## config.mk

```make
export PLATFORM = ihp-sg13g2
export DESIGN_NAME = capture_readout_sequencer
export DESIGN_NICKNAME = d
export VERILOG_FILES = /design/src/rtl/capture_readout_sequencer.sv
export SDC_FILE = /design/constraint.sdc
export NUM_CORES = 1
export LEC_CHECK = 0
export ABC_CLOCK_PERIOD_IN_PS = 3800
export BUFFER_PORTS_ARGS = -buffer_cell sg13g2_buf_2
export CAP_MARGIN = 25
export CORE_MARGIN = 30
export CORE_UTILIZATION = 55
export CTS_CLUSTER_DIAMETER = 50
export DETAILED_ROUTE_END_ITERATION = 8
export PLACE_DENSITY_LB_ADDON = 0.3
export SYNTH_ARGS = -nofsm -noshare
export SYNTH_HDL_FRONTEND = slang
export SYNTH_SLANG_ARGS = --single-unit
```

## constraint.sdc

```tcl
create_clock -name iCLK -period 3.8 [get_ports iCLK]
set_input_delay 0.95 -clock iCLK [delete_from_list [all_inputs] [get_ports iCLK]]
set_output_delay 0.95 -clock iCLK [all_outputs]
set_load 0.01 [all_outputs]
```

## src/rtl/capture_readout_sequencer.sv

```systemverilog
// Sequences one binarized frame: arm the CCD path, capture exactly one full frame,
// then drain the read FIFO bit-serially into packed words handed to the HPS.
module capture_readout_sequencer #(
    parameter int H_ACTIVE    = 640,
    parameter int V_ACTIVE    = 480,
    parameter int WORD_W      = 32,
    parameter int SOF_TIMEOUT = 50000000
) (
    input  logic              iCLK,
    input  logic              iRST,
    input  logic              iSTART,
    input  logic              iABORT,
    input  logic              iFVAL,
    input  logic              iDVAL,
    input  logic              iRD_BIT,
    input  logic              iWORD_ACK,
    output logic              oCAP_EN,
    output logic              oLOAD,
    output logic              oRD,
    output logic [WORD_W-1:0] oWORD,
    output logic              oWORD_VALID,
    output logic [8:0]        oROW,
    output logic [9:0]        oCOL,
    output logic              oBUSY,
    output logic              oDONE,
    output logic              oERR,
    output logic [2:0]        oSTATE
);
    localparam int FRAME_PIX   = H_ACTIVE * V_ACTIVE;
    localparam int FRAME_WORDS = FRAME_PIX / WORD_W;
    localparam int TMO_W       = $clog2(SOF_TIMEOUT + 1);
    localparam int WCNT_W      = $clog2(FRAME_WORDS + 1);
    localparam int RCNT_W      = $clog2(WORD_W + 1);
    localparam logic [18:0]       PIX_TARGET = 19'(FRAME_PIX);
    localparam logic [TMO_W-1:0]  TMO_LOAD   = TMO_W'(SOF_TIMEOUT - 1);
    localparam logic [WCNT_W-1:0] LAST_WORD  = WCNT_W'(FRAME_WORDS - 1);
    localparam logic [RCNT_W-1:0] RD_LAST    = RCNT_W'(WORD_W);

    typedef enum logic [2:0] {
        S_IDLE     = 3'd0,
        S_ARM      = 3'd1,
        S_WAIT_SOF = 3'd2,
        S_CAPTURE  = 3'd3,
        S_READ     = 3'd4,
        S_PRESENT  = 3'd5,
        S_DONE     = 3'd6
    } state_t;

    state_t              state, state_next;
    logic                start_q, fval_q, edge_armed;
    logic                start_rise, fval_rise, fval_fall;
    logic                load_r, load_next, err_r, err_next;
    logic                start_run, arm_tmo, begin_cap, ack_take;
    logic [TMO_W-1:0]    tmo_cnt;
    logic [18:0]         pix_cnt;
    logic [RCNT_W-1:0]   rd_cnt;
    logic [WCNT_W-1:0]   word_cnt;
    logic [WORD_W-1:0]   word_r;
    logic [8:0]          row_r;
    logic [9:0]          col_r;

    // edge_armed suppresses a false edge in the first cycle after reset
    assign start_rise = edge_armed & iSTART & ~start_q;
    assign fval_rise  = edge_armed & iFVAL & ~fval_q;
    assign fval_fall  = edge_armed & ~iFVAL & fval_q;

    always_ff @(posedge iCLK or posedge iRST) begin
        if (iRST) begin
            state  <= S_IDLE;
            load_r <= 1'b0;
            err_r  <= 1'b0;
        end else begin
            state  <= state_next;
            load_r <= load_next;
            err_r  <= err_next;
        end
    end

    // Handshake: oWORD_VALID holds word/row/col stable until a cycle with iWORD_ACK=1;
    // that cycle completes the transfer and valid drops on the following edge.
    always_comb begin
        state_next = state;
        load_next  = 1'b0;
        err_next   = err_r;
        start_run  = 1'b0;
        arm_tmo    = 1'b0;
        begin_cap  = 1'b0;
        ack_take   = 1'b0;
        case (state)
            S_IDLE, S_DONE: begin
                if (start_rise) begin
                    state_next = S_ARM;
                    load_next  = 1'b1;
                    err_next   = 1'b0;
                    start_run  = 1'b1;
                end
            end
            S_ARM: begin
                if (!iFVAL) begin
                    state_next = S_WAIT_SOF;
                    arm_tmo    = 1'b1;
                end
            end
            S_WAIT_SOF: begin
                if (fval_rise) begin
                    state_next = S_CAPTURE;
                    begin_cap  = 1'b1;
                end else if (tmo_cnt == '0) begin
                    state_next = S_IDLE;
                    err_next   = 1'b1;
                end
            end
            S_CAPTURE: begin
                if (fval_fall) begin
                    if (pix_cnt == PIX_TARGET) begin
                        state_next = S_READ;
                        load_next  = 1'b1;
                    end else begin
                        state_next = S_IDLE;
                        err_next   = 1'b1;
                    end
                end
            end
            S_READ: begin
                if (rd_cnt == RD_LAST) state_next = S_PRESENT;
            end
            S_PRESENT: begin
                if (iWORD_ACK) begin
                    ack_take   = 1'b1;
                    state_next = (word_cnt == LAST_WORD) ? S_DONE : S_READ;
                end
            end
            default: state_next = S_IDLE;
        endcase
        if (iABORT) begin
            state_next = S_IDLE;
            load_next  = 1'b0;
            err_next   = err_r;
            start_run  = 1'b0;
            arm_tmo    = 1'b0;
            begin_cap  = 1'b0;
            ack_take   = 1'b0;
        end
    end

    always_ff @(posedge iCLK or posedge iRST) begin
        if (iRST) begin
            start_q    <= 1'b0;
            fval_q     <= 1'b0;
            edge_armed <= 1'b0;
            tmo_cnt    <= '0;
            pix_cnt    <= '0;
            rd_cnt     <= '0;
            word_cnt   <= '0;
            word_r     <= '0;
            row_r      <= '0;
            col_r      <= '0;
        end else begin
            start_q    <= iSTART;
            fval_q     <= iFVAL;
            edge_armed <= 1'b1;
            if (arm_tmo)
                tmo_cnt <= TMO_LOAD;
            else if (state == S_WAIT_SOF && tmo_cnt != '0)
                tmo_cnt <= tmo_cnt - TMO_W'(1);
            // the SOF cycle itself may carry a pixel, so seed the count with it
            if (begin_cap)
                pix_cnt <= {18'd0, iDVAL};
            else if (state == S_CAPTURE && iDVAL && pix_cnt != '1)
                pix_cnt <= pix_cnt + 19'd1;
            if (state == S_READ && state_next == S_READ)
                rd_cnt <= rd_cnt + RCNT_W'(1);
            else
                rd_cnt <= '0;
            // bit for strobe k arrives one cycle later; after WORD_W shifts it sits in bit k
            if (state == S_READ && rd_cnt != '0)
                word_r <= {iRD_BIT, word_r[WORD_W-1:1]};
            if (start_run) begin
                word_cnt <= '0;
                row_r    <= '0;
                col_r    <= '0;
            end else if (ack_take && word_cnt != LAST_WORD) begin
                word_cnt <= word_cnt + WCNT_W'(1);
                if (int'(col_r) + WORD_W == H_ACTIVE) begin
                    col_r <= '0;
                    row_r <= row_r + 9'd1;
                end else begin
                    col_r <= col_r + 10'(WORD_W);
                end
            end
        end
    end

    assign oCAP_EN     = (state == S_CAPTURE);
    assign oLOAD       = load_r;
    assign oRD         = (state == S_READ) && (rd_cnt < RD_LAST);
    assign oWORD       = word_r;
    assign oWORD_VALID = (state == S_PRESENT);
    assign oROW        = row_r;
    assign oCOL        = col_r;
    assign oBUSY       = (state != S_IDLE) && (state != S_DONE);
    assign oDONE       = (state == S_DONE);
    assign oERR        = err_r;
    assign oSTATE      = state;
endmodule

```

==> flow_summary.toml, run 1 <==
[pwr]
power.leakage_uw = 0.522
p_per_area_nw_per_um2 = 283
ir_drop_mv = 8.91

[worst_setup_path]
worstPathArrival_ns = 1.13
crit_path_end_kind = "output pin"
critical_path_required_ns = 2.85
start_kind = "flip-flop"
worstPathMaxFanout = 8
path_class = "flip-flop to output pin"

[timing]
drv_fanout = 1
setup_viol = 0
slew-limit-headroom_pct = 82.6
fmax_ghz = 0.481
tns_ns = 0
tightestPinTransition_ns = 0.436
slew_viol_final = 0
fin_crit_sh_pct = 54.7
rsz0062_at_grt = "false"
hold_viol_final = 0
fin_worst_skew_ns = 0.00690
layout_min_cycle_time_ns = 2.08

[detailed_routing]
finalWirelength_um = 19000
vias = 4536
post_drt_wl_per_cell_um = 26.7
routed_via_density = 6.37
drtIter0Drc = 317
drc = 0
ant_nets = 0
firstDrtPassIters = 4

[cells_and_area]
n_antenna_cell = 0
layout-drive-gt1-share_pct = 18.0
syn_to_final_growth_pct = 18.2
fin_nets = 713
finalNonFillerCells = 712
fillers = 893

[place]
gp_congestion = 0.521
place_inst = 654
hpwlAfterDp_um = 14100
port-buffer-count = 63

[status]
status = "finished with violations"
violations = "fanout limit"

[global_routing]
track_usage_pct = 6.38
grt_first_pass_wirelength_um = 29800
antenna_found_initial = 0
grt_pass1_vias = 4617
grt_max_degree = 17
overflow = 0

[clock_tree]
post_cts_resized = 0
insertion_delay_ns = 0.36
cts_tree = "done"
cts_setup_buffers = 0
clkTransAtPathRegs_ns = 0.02
cts_buffer_depth = 3
holdBufCountCts = 0
h-tree-depth = 5
clock-sinks = 119
root_buffer = "buf_8"
cts_buffers = 49

[die]
io_pins = 69
dieHeight_um = 201
tap_cells = 0
die-area_um2 = 40200
start_util_pct = 55.4
core.rowCount = 37
coreArea_um2 = 19600
fp.dieW_um = 201

[logic_synthesis]
synth_cell_types = 39
avgSynthCellArea_um2 = 18.4
synth_warnings = 1
yosys_register_bits = 119
synthFlopType = "dfrbpq_1"
seq_area_frac_synth_pct = 53.7
netlist_area_um2 = 10900
synthCells = 592

[run]
cap_violations = 0

[worst_hold_path]
min_path_type = "flip-flop to flip-flop"
-- state kept, by name, summed over array words and instances (netlist names) --
name and flops:
rd_cnt 6, oERR 1, oROW 9, word_cnt 14, oLOAD 1, pix_cnt 19
fval_q 1, start_q 1, tmo_cnt 26, oSTATE 3, edge_armed 1, oCOL 5
oWORD 32
-- final timing paths --
check | startpoint | to | slack, ns | cells past startpoint
max | oSTATE[2] | oRD | 1.72 | 4
min | tmo_cnt[11] | tmo_cnt[11] | 0.31 | 2
max reg2reg | oSTATE[2] | oWORD[30] | 2.00 | 7
min reg2reg | tmo_cnt[11] | tmo_cnt[11] | 0.31 | 2
max in group asynchronous | iRST | pix_cnt[16] | 1.96 | 6
min in group asynchronous | iRST | oCOL[6] | 0.94 | 2
-- logic make-up after synthesis --
group                  count (synthesis)  share of synthesized area, %
XOR/XNOR                              43                          5.74
multiplexers                          44                          7.35
AND/OR/NAND/NOR                      252                          22.0
flip-flops                           119                          53.7
AO/OA/AOI/OAI                         65                          5.74
other                                  2                         0.134
buffers and inverters                 67                          5.41
-- power by group --
group          total (µW)  internal (µW)  switching [µW]
Clock                1730           1250             474
Combinational         112           49.8            62.1
Sequential           1790           1760            34.8
-- cells in the final DEF, fill, tap and decap left out, drive strengths merged, types with 5 or more instances in the layout --
cell and instances:
buf 150, dfrbpq 119, nor2 58, mux2 44
nand2 36, o21ai 36, inv 33, xor2 27
nand3 25, a21oi 21, nor3 19, nor4 19
nand4 18, xnor2 16, and2 15, nor2b 15
nand2b 11, nand3b 10, or2 10, and3 5
a22oi 5, tielo 5
-- layer usage --
layer	track usage (%)	vias to the layer above	wire (µm)	part of all wire, %
Metal1	-	2347	-	-
Metal3	10.1	94	8390	44
Metal2	16.0	2092	10000	53
Metal4	0.0667	3	568	3.0
Metal5	0	-	40	0.21
-- cell usage after synthesis (4+ instances only) --
cell	instances	area share, %
nor2_1	57	3.8
nor2b_1	13	1.1
nor4_1	14	1.4
inv_1	23	1.2
buf_2	20	1.7
nand2_1	36	2.4
buf_4	5	0.67
nand2b_1	11	0.92
mux2_1	44	7.3
nand4_1	18	1.8
or2_1	10	0.84
nand3_1	25	2.1
and2_1	15	1.3
o21ai_1	36	3.0
xnor2_1	16	2.1
dfrbpq_1	119	54
nor3_1	15	1.3
buf_1	15	1.0
xor2_1	27	3.6
and3_1	5	0.58
nor3_2	4	0.60
or3_1	4	0.47
and4_1	4	0.53
nand3b_1	10	1.2
a22oi_1	5	0.50
a21oi_1	19	1.6
nor4_2	5	1.0
-- critical path: stages, from the launching register on --
cell	delay [ns]
dfrbpq_1	0.25
nor2b_1	0.19
nand2b_1	0.12
nor2_1	0.10
buf_2	0.11
-- layout make-up --
| cell class | instances | area, µm² | area share [%] |
|---|---|---|---|
| timing repair buffer | 101 | 847 | 6.60 |
| inverter | 24 | 132 | 1.03 |
| sequential | 119 | 5830 | 45.4 |
| multi-input combinational | 404 | 4430 | 34.5 |
| clock inverter | 9 | 49.0 | 0.382 |
| tie | 6 | 43.5 | 0.339 |
| clock buffer | 49 | 1500 | 11.7 |
-- metrics by stage --
| stage | util (%) | hold WS, ns | cell area [µm²] | total power (µW) | setup slack [ns] |
|---|---|---|---|---|---|
| after floorplan | - | 0.278 | 10900 | 1890 | 0.603 |
| after global placement | 57.6 | 0.294 | 11300 | 1910 | 1.61 |
| after detailed placement | 57.6 | 0.300 | 11300 | 1920 | 1.52 |
| after CTS | 65.5 | 0.309 | 12800 | 3650 | 1.71 |
| after global routing | 65.5 | 0.322 | 12800 | 3730 | 1.62 |
| final | 65.5 | 0.309 | 12800 | 3630 | 1.72 |
(Power assumes the default switching activity.)
==> run 2, diff against run 1 <==
ABC_AREA = 1   (was default)
ABC_CLOCK_PERIOD_IN_PS = 1900   (was 3800)
CORE_UTILIZATION = 53   (was 55)
clock period = 1.9 ns   (was 3.8 ns; I/O delays follow)
==> flow_summary.toml, run 2 <==
[pwr]
p_sw_uw = 1360
power.leakage_uw = 0.498
power_frac_comb_pct = 6.0
clock_power_share_pct = 44.9
p_sw_share_pct = 17.5
ir_drop_mv = 12.7
p_per_area_nw_per_um2 = 573
pwr-share-seq_pct = 49.1
internal_power_uw = 6390

[detailed_routing]
post_drt_wl_per_cell_um = 24.1
wl_metal3_um = 8880
top_layer = "Metal4"
vias = 5215
drtIter0Drc = 294
wl_metal4_um = 915
firstDrtPassIters = 4
drc = 0
ant_nets = 0
finalWirelength_um = 20900
wl_metal2_um = 11100
routed_via_density = 6.00

[cells_and_area]
fin_util_pct = 68.6
finalNonFillerCells = 869
syn_to_final_growth_pct = 27.5
mostFrequentLayoutCells = "114 x dfrbpq_1, 95 x nand2_1, 90 x inv_1"
final_common_cell = "dfrbpq_1"
fillers = 871
largest_reg_flops = 32
seqCellArea_um2 = 5840
layout-drive-gt1-share_pct = 21.2
finalInstanceArea_um2 = 13500
multi_input_area_um2 = 4180
n_antenna_cell = 0
fin_nets = 870

[clock_tree]
clock-sinks = 119
h-tree-depth = 5
holdBufCountCts = 0
cts_buffers = 49
insertion_delay_ns = 0.37
clkTransAtPathRegs_ns = 0.02
cts_tree = "done"
root_buffer = "buf_8"
cts_buffer_depth = 3

[timing]
rsz0062_at_grt = "true"
hold_viol_final = 0
fin_crit_sh_pct = 102
slew-limit-headroom_pct = 85.4
fin_worst_skew_ns = 0.0115
fmax_ghz = 0.514
worst_slack_ns = -0.0464
layout_min_cycle_time_ns = 1.95
slew_viol_final = 0
drv_fanout = 1
setup_viol = 11
tightestPinTransition_ns = 0.365
hold_ws_ns = 0.217

[place]
place_inst = 776
gp_congestion = 0.535
hpwlAfterDp_um = 14900
port-buffer-count = 63
post_dp_cell_area_um2 = 11500
dp_worst_setup_slack_ns = 0.0180

[logic_synthesis]
netlist_area_um2 = 10600
seq_area_frac_synth_pct = 54.9
yosys_register_bits = 119
avgSynthCellArea_um2 = 15.9
synthCells = 668
synth.area.top_cells = "dfrbpq_1 55%, nand2_1 8.0%, nand3_1 4.9%"
synthFlopType = "dfrbpq_1"
synth_most_common_cell = "dfrbpq_1"
synth_top_area_cell = "dfrbpq_1"
synth_top_area_share_pct = 54.9
yosys-top-cells-count = "119 x dfrbpq_1, 117 x nand2_1, 86 x inv_1"
synth_warnings = 1
synth_cell_types = 32

[worst_setup_path]
path_class = "flip-flop to flip-flop"
start_kind = "flip-flop"
worstPathMaxFanout = 7
crit_path_end_kind = "flip-flop"
worstPathArrival_ns = 2.18
critical_path_required_ns = 2.14

[global_routing]
overflow = 0
antenna_found_initial = 0
track_usage_pct = 6.80
grt_max_degree = 17
grt_pass1_vias = 5001
grt_first_pass_wirelength_um = 32100

[status]
status = "finished with violations"
violations = "fanout limit, setup timing"

[die]
tap_cells = 0
die-area_um2 = 40600
coreArea_um2 = 19700
io_pins = 69
fp.dieW_um = 202
start_util_pct = 53.8
core.rowCount = 37
dieHeight_um = 202

[worst_hold_path]
min_path_type = "primary input to flip-flop"

[run]
cap_violations = 0
[run 2: power by group through the flow]
stage / sequential (µW) / combinational (µW) / clock, µW
2_1_floorplan: 3790 / 295 / 0
3_3_place_gp: 3810 / 380 / 0
3_5_place_dp: 3820 / 391 / 0
4_1_cts: 3800 / 396 / 3500
5_1_grt: 3830 / 523 / 3640
6_report: 3810 / 465 / 3480
[run 2: path summary, 6_finish.rpt]
check	startpoint	to	slack, ns	cells past startpoint
max in group asynchronous	iRST	pix_cnt[0]	1.05	4
min in group asynchronous	iRST	oWORD[3]	0.51	3
hold / removal	iSTART	start_q	0.22	1
setup / recovery	tmo_cnt[0]	tmo_cnt[12]	-0.05	17
hold reg to reg	rd_cnt[0]	rd_cnt[0]	0.28	1
setup reg to reg	tmo_cnt[0]	tmo_cnt[12]	-0.05	17
[run 2: cell type report]
type	count	area share (%)
Timing Repair Buffer	166	10.6
Multi-Input combinational cell	433	30.9
Clock buffer	49	11.1
Clock inverter	9	0.362
Tie cell	6	0.322
Inverter	87	3.58
Sequential cell	119	43.1
[run 2: repair_timing]
item,in CTS,in global routing
setup endpoints to repair,1,49
pin swaps,0,15
setup buffers,0,37
resized for setup,1,59
[run 2: worst max-delay path, cell delays in order, from the launching register on]
cell and delay (ns):
dfrbpq_2 0.19, nor2_2 0.07, nand2b_2 0.07, nor2_2 0.07, nand2_2 0.07, nor2_2 0.08, nand2_2 0.08, nor2_2 0.07
nand3_1 0.12, nor3_2 0.12, nand3_1 0.16, nor3_2 0.13, nand3_1 0.14, nand2_2 0.14, nand2_2 0.10, buf_8 0.11
nor2_2 0.05, nor2_1 0.04
[run 2: through the flow]
| stage | setup TNS, ns | power, µW |
|---|---|---|
| final | -0.279 | 7750 |
| after global routing | -3.75 | 7980 |
| after CTS | 0 | 7700 |
| after detailed placement | 0 | 4210 |
| after global placement | 0 | 4190 |
| after floorplan | 0 | 4090 |
[run 2: per-layer routing]
layer	vias up	global-route usage, %
Metal5	-	0
Metal4	0	0.155
Metal3	162	10.6
Metal2	2383	17.2
Metal1	2670	-
[run 2: cell families (layout without fill, tap and decap cells)]
| family | Yosys count | after routing | synth area share (%) |
|---|---|---|---|
| muxes | 28 | 28 | 4.78 |
| other | 2 | 6 | 0.137 |
| and+or+nand+nor | 338 | 338 | 27.0 |
| buffers and inverters | 114 | 311 | 6.80 |
| DFF | 119 | 119 | 54.9 |
| xor gates and xnor gates | 9 | 9 | 1.23 |
| AOI/OAI and AO/OA | 58 | 58 | 5.14 |
==> run 3, diff against run 2 <==
ABC_CLOCK_PERIOD_IN_PS = 2100   (was 1900)
CORE_UTILIZATION = 55   (was 53)
clock period = 2.1 ns   (was 1.9 ns; I/O delays follow)
==> flow_summary.toml, run 3 (synthesis gave the netlist of run 2 again) <==
[cells_and_area]
layout-drive-gt1-share_pct = 17.7
final_common_cell = "dfrbpq_1"
mostFrequentLayoutCells = "119 x dfrbpq_1, 116 x nand2_1, 94 x inv_1"
largest_reg_flops = 32
finalNonFillerCells = 844
fin_nets = 845
n_antenna_cell = 0
syn_to_final_growth_pct = 17.9

[pwr]
power.leakage_uw = 0.467
p_sw_uw = 968
ir_drop_mv = 11.1
power_frac_comb_pct = 6.4
p_sw_share_pct = 17.3
internal_power_uw = 4620
clock_power_share_pct = 32.4
pwr-share-seq_pct = 61.3
p_per_area_nw_per_um2 = 446

[worst_setup_path]
path_class = "flip-flop to flip-flop"
start_kind = "flip-flop"
crit_path_end_kind = "flip-flop"
critical_path_required_ns = 2.40
crit_start = "tmo_cnt[0]"
r2r_start = "tmo_cnt[0]"
worstPathArrival_ns = 2.30
worstPathMaxFanout = 7
rrSetupSlack_ns = 0.10

[global_routing]
overflow = 0
track_usage_pct = 6.56
antenna_found_initial = 0
grt_max_degree = 17
grt_first_pass_wirelength_um = 30700
grt_pass1_vias = 4952

[place]
dp_worst_setup_slack_ns = -0.0163
hpwlAfterDp_um = 14600
port-buffer-count = 63
place_inst = 763
gp_congestion = 0.523

[clock_tree]
clkTransAtPathRegs_ns = 0.04
cts_tree = "done"
cts_buffers = 49
cts_buffer_depth = 3
clock-sinks = 119
insertion_delay_ns = 0.43
root_buffer = "buf_4"
h-tree-depth = 5

[timing]
fin_worst_skew_ns = 0.0117
tightestPinTransition_ns = 0.505
slew_viol_final = 0
worst_slack_ns = 0.100
setup_viol = 0
slew-limit-headroom_pct = 79.9
layout_min_cycle_time_ns = 2.00
tns_ns = 0
fmax_ghz = 0.500
drv_fanout = 1
fin_crit_sh_pct = 95.2
hold_viol_final = 0

[worst_hold_path]
min_path_type = "primary input to flip-flop"
min_from = "iSTART"

[detailed_routing]
drc = 0
ant_nets = 0
firstDrtPassIters = 5
drtIter0Drc = 308
routed_via_density = 5.91
finalWirelength_um = 19600
vias = 4990
post_drt_wl_per_cell_um = 23.2

[die]
dieHeight_um = 199
tap_cells = 0
io_pins = 69
core.rowCount = 36
start_util_pct = 56.4
coreArea_um2 = 18800
die-area_um2 = 39600
fp.dieW_um = 199

[run]
cap_violations = 0

[status]
violations = "fanout limit"
status = "finished with violations"
## run 3: cell types whose count changed in the layout (fill, tap and decap cells not counted), moves of 6 or more
cell     delta
buf_4      +35
buf_2       +6
nand2_2    -21
nand2_1    +21
buf_8      -22
buf_16     -16
buf_1      -28
## run 3: timing repair
action	in CTS	in global routing
gates cloned	0	0
hold buffers	0	0
hold endpoints to repair	0	0
resized for setup	0	12
pin swaps	1	12
setup buffers	1	22
endpoints found under the setup margin	7	47
## run 3: cell type report
type / count / area (µm²)
fillers: 917 / 6290
flip-flops and latches: 119 / 5830
multi-input cells: 433 / 4070
repair buffers: 141 / 1190
clock buffers: 49 / 856
inverters: 87 / 477
clock inverters: 9 / 49.0
tie cells: 6 / 43.5
## run 3: metal layers
layer   GRT usage, %  share of wire, %  vias up  routed length [µm]
Metal1             -                 -     2607                   -
Metal2          17.0                55     2237               10800
Metal3          10.0                41      144                8130
Metal4             0               3.6        2                 702
Metal5             0             0.025        -                   5
## run 3: power groups by stage
stage / Combinational (µW) / Sequential [µW] / Clock (µW)
3_5_place_dp: 350 / 3450 / 0
5_1_grt: 405 / 3440 / 1950
6_report: 355 / 3420 / 1810
3_3_place_gp: 337 / 3440 / 0
4_1_cts: 353 / 3420 / 1830
2_1_floorplan: 267 / 3430 / 0
## run 3: worst paths after layout
check	endpoint	cells after the start
worst max-delay path	tmo_cnt[7]	17
worst min-delay path	start_q	1
worst max register to register	tmo_cnt[7]	17
worst min register to register	rd_cnt[0]	1
max in group asynchronous	tmo_cnt[25]	4
min in group asynchronous	word_cnt[3]	3
## run 3: worst max-delay path: stages (launching register included)
cell	delay (ns)
dfrbpq_1	0.20
nor2_2	0.07
nand2b_2	0.06
nor2_2	0.07
nand2_2	0.08
nor2_2	0.09
nand2_2	0.08
nor2_2	0.09
nand3_1	0.15
nor3_2	0.15
nand3_1	0.15
nor3_2	0.13
nand3_1	0.14
nand2_2	0.09
buf_8	0.09
inv_1	0.10
o21ai_1	0.07
nand2_1	0.06
## run 3: through the flow
step	util (%)	power, µW	hold WS, ns	area (µm²)
4_1_cts	65.4	5600	0.180	12300
6_report	66.6	5590	0.198	12500
5_1_grt	66.6	5790	0.155	12500
3_5_place_dp	60.5	3800	0.268	11400
3_3_place_gp	60.5	3780	0.261	11400
2_1_floorplan	-	3700	0.246	10600
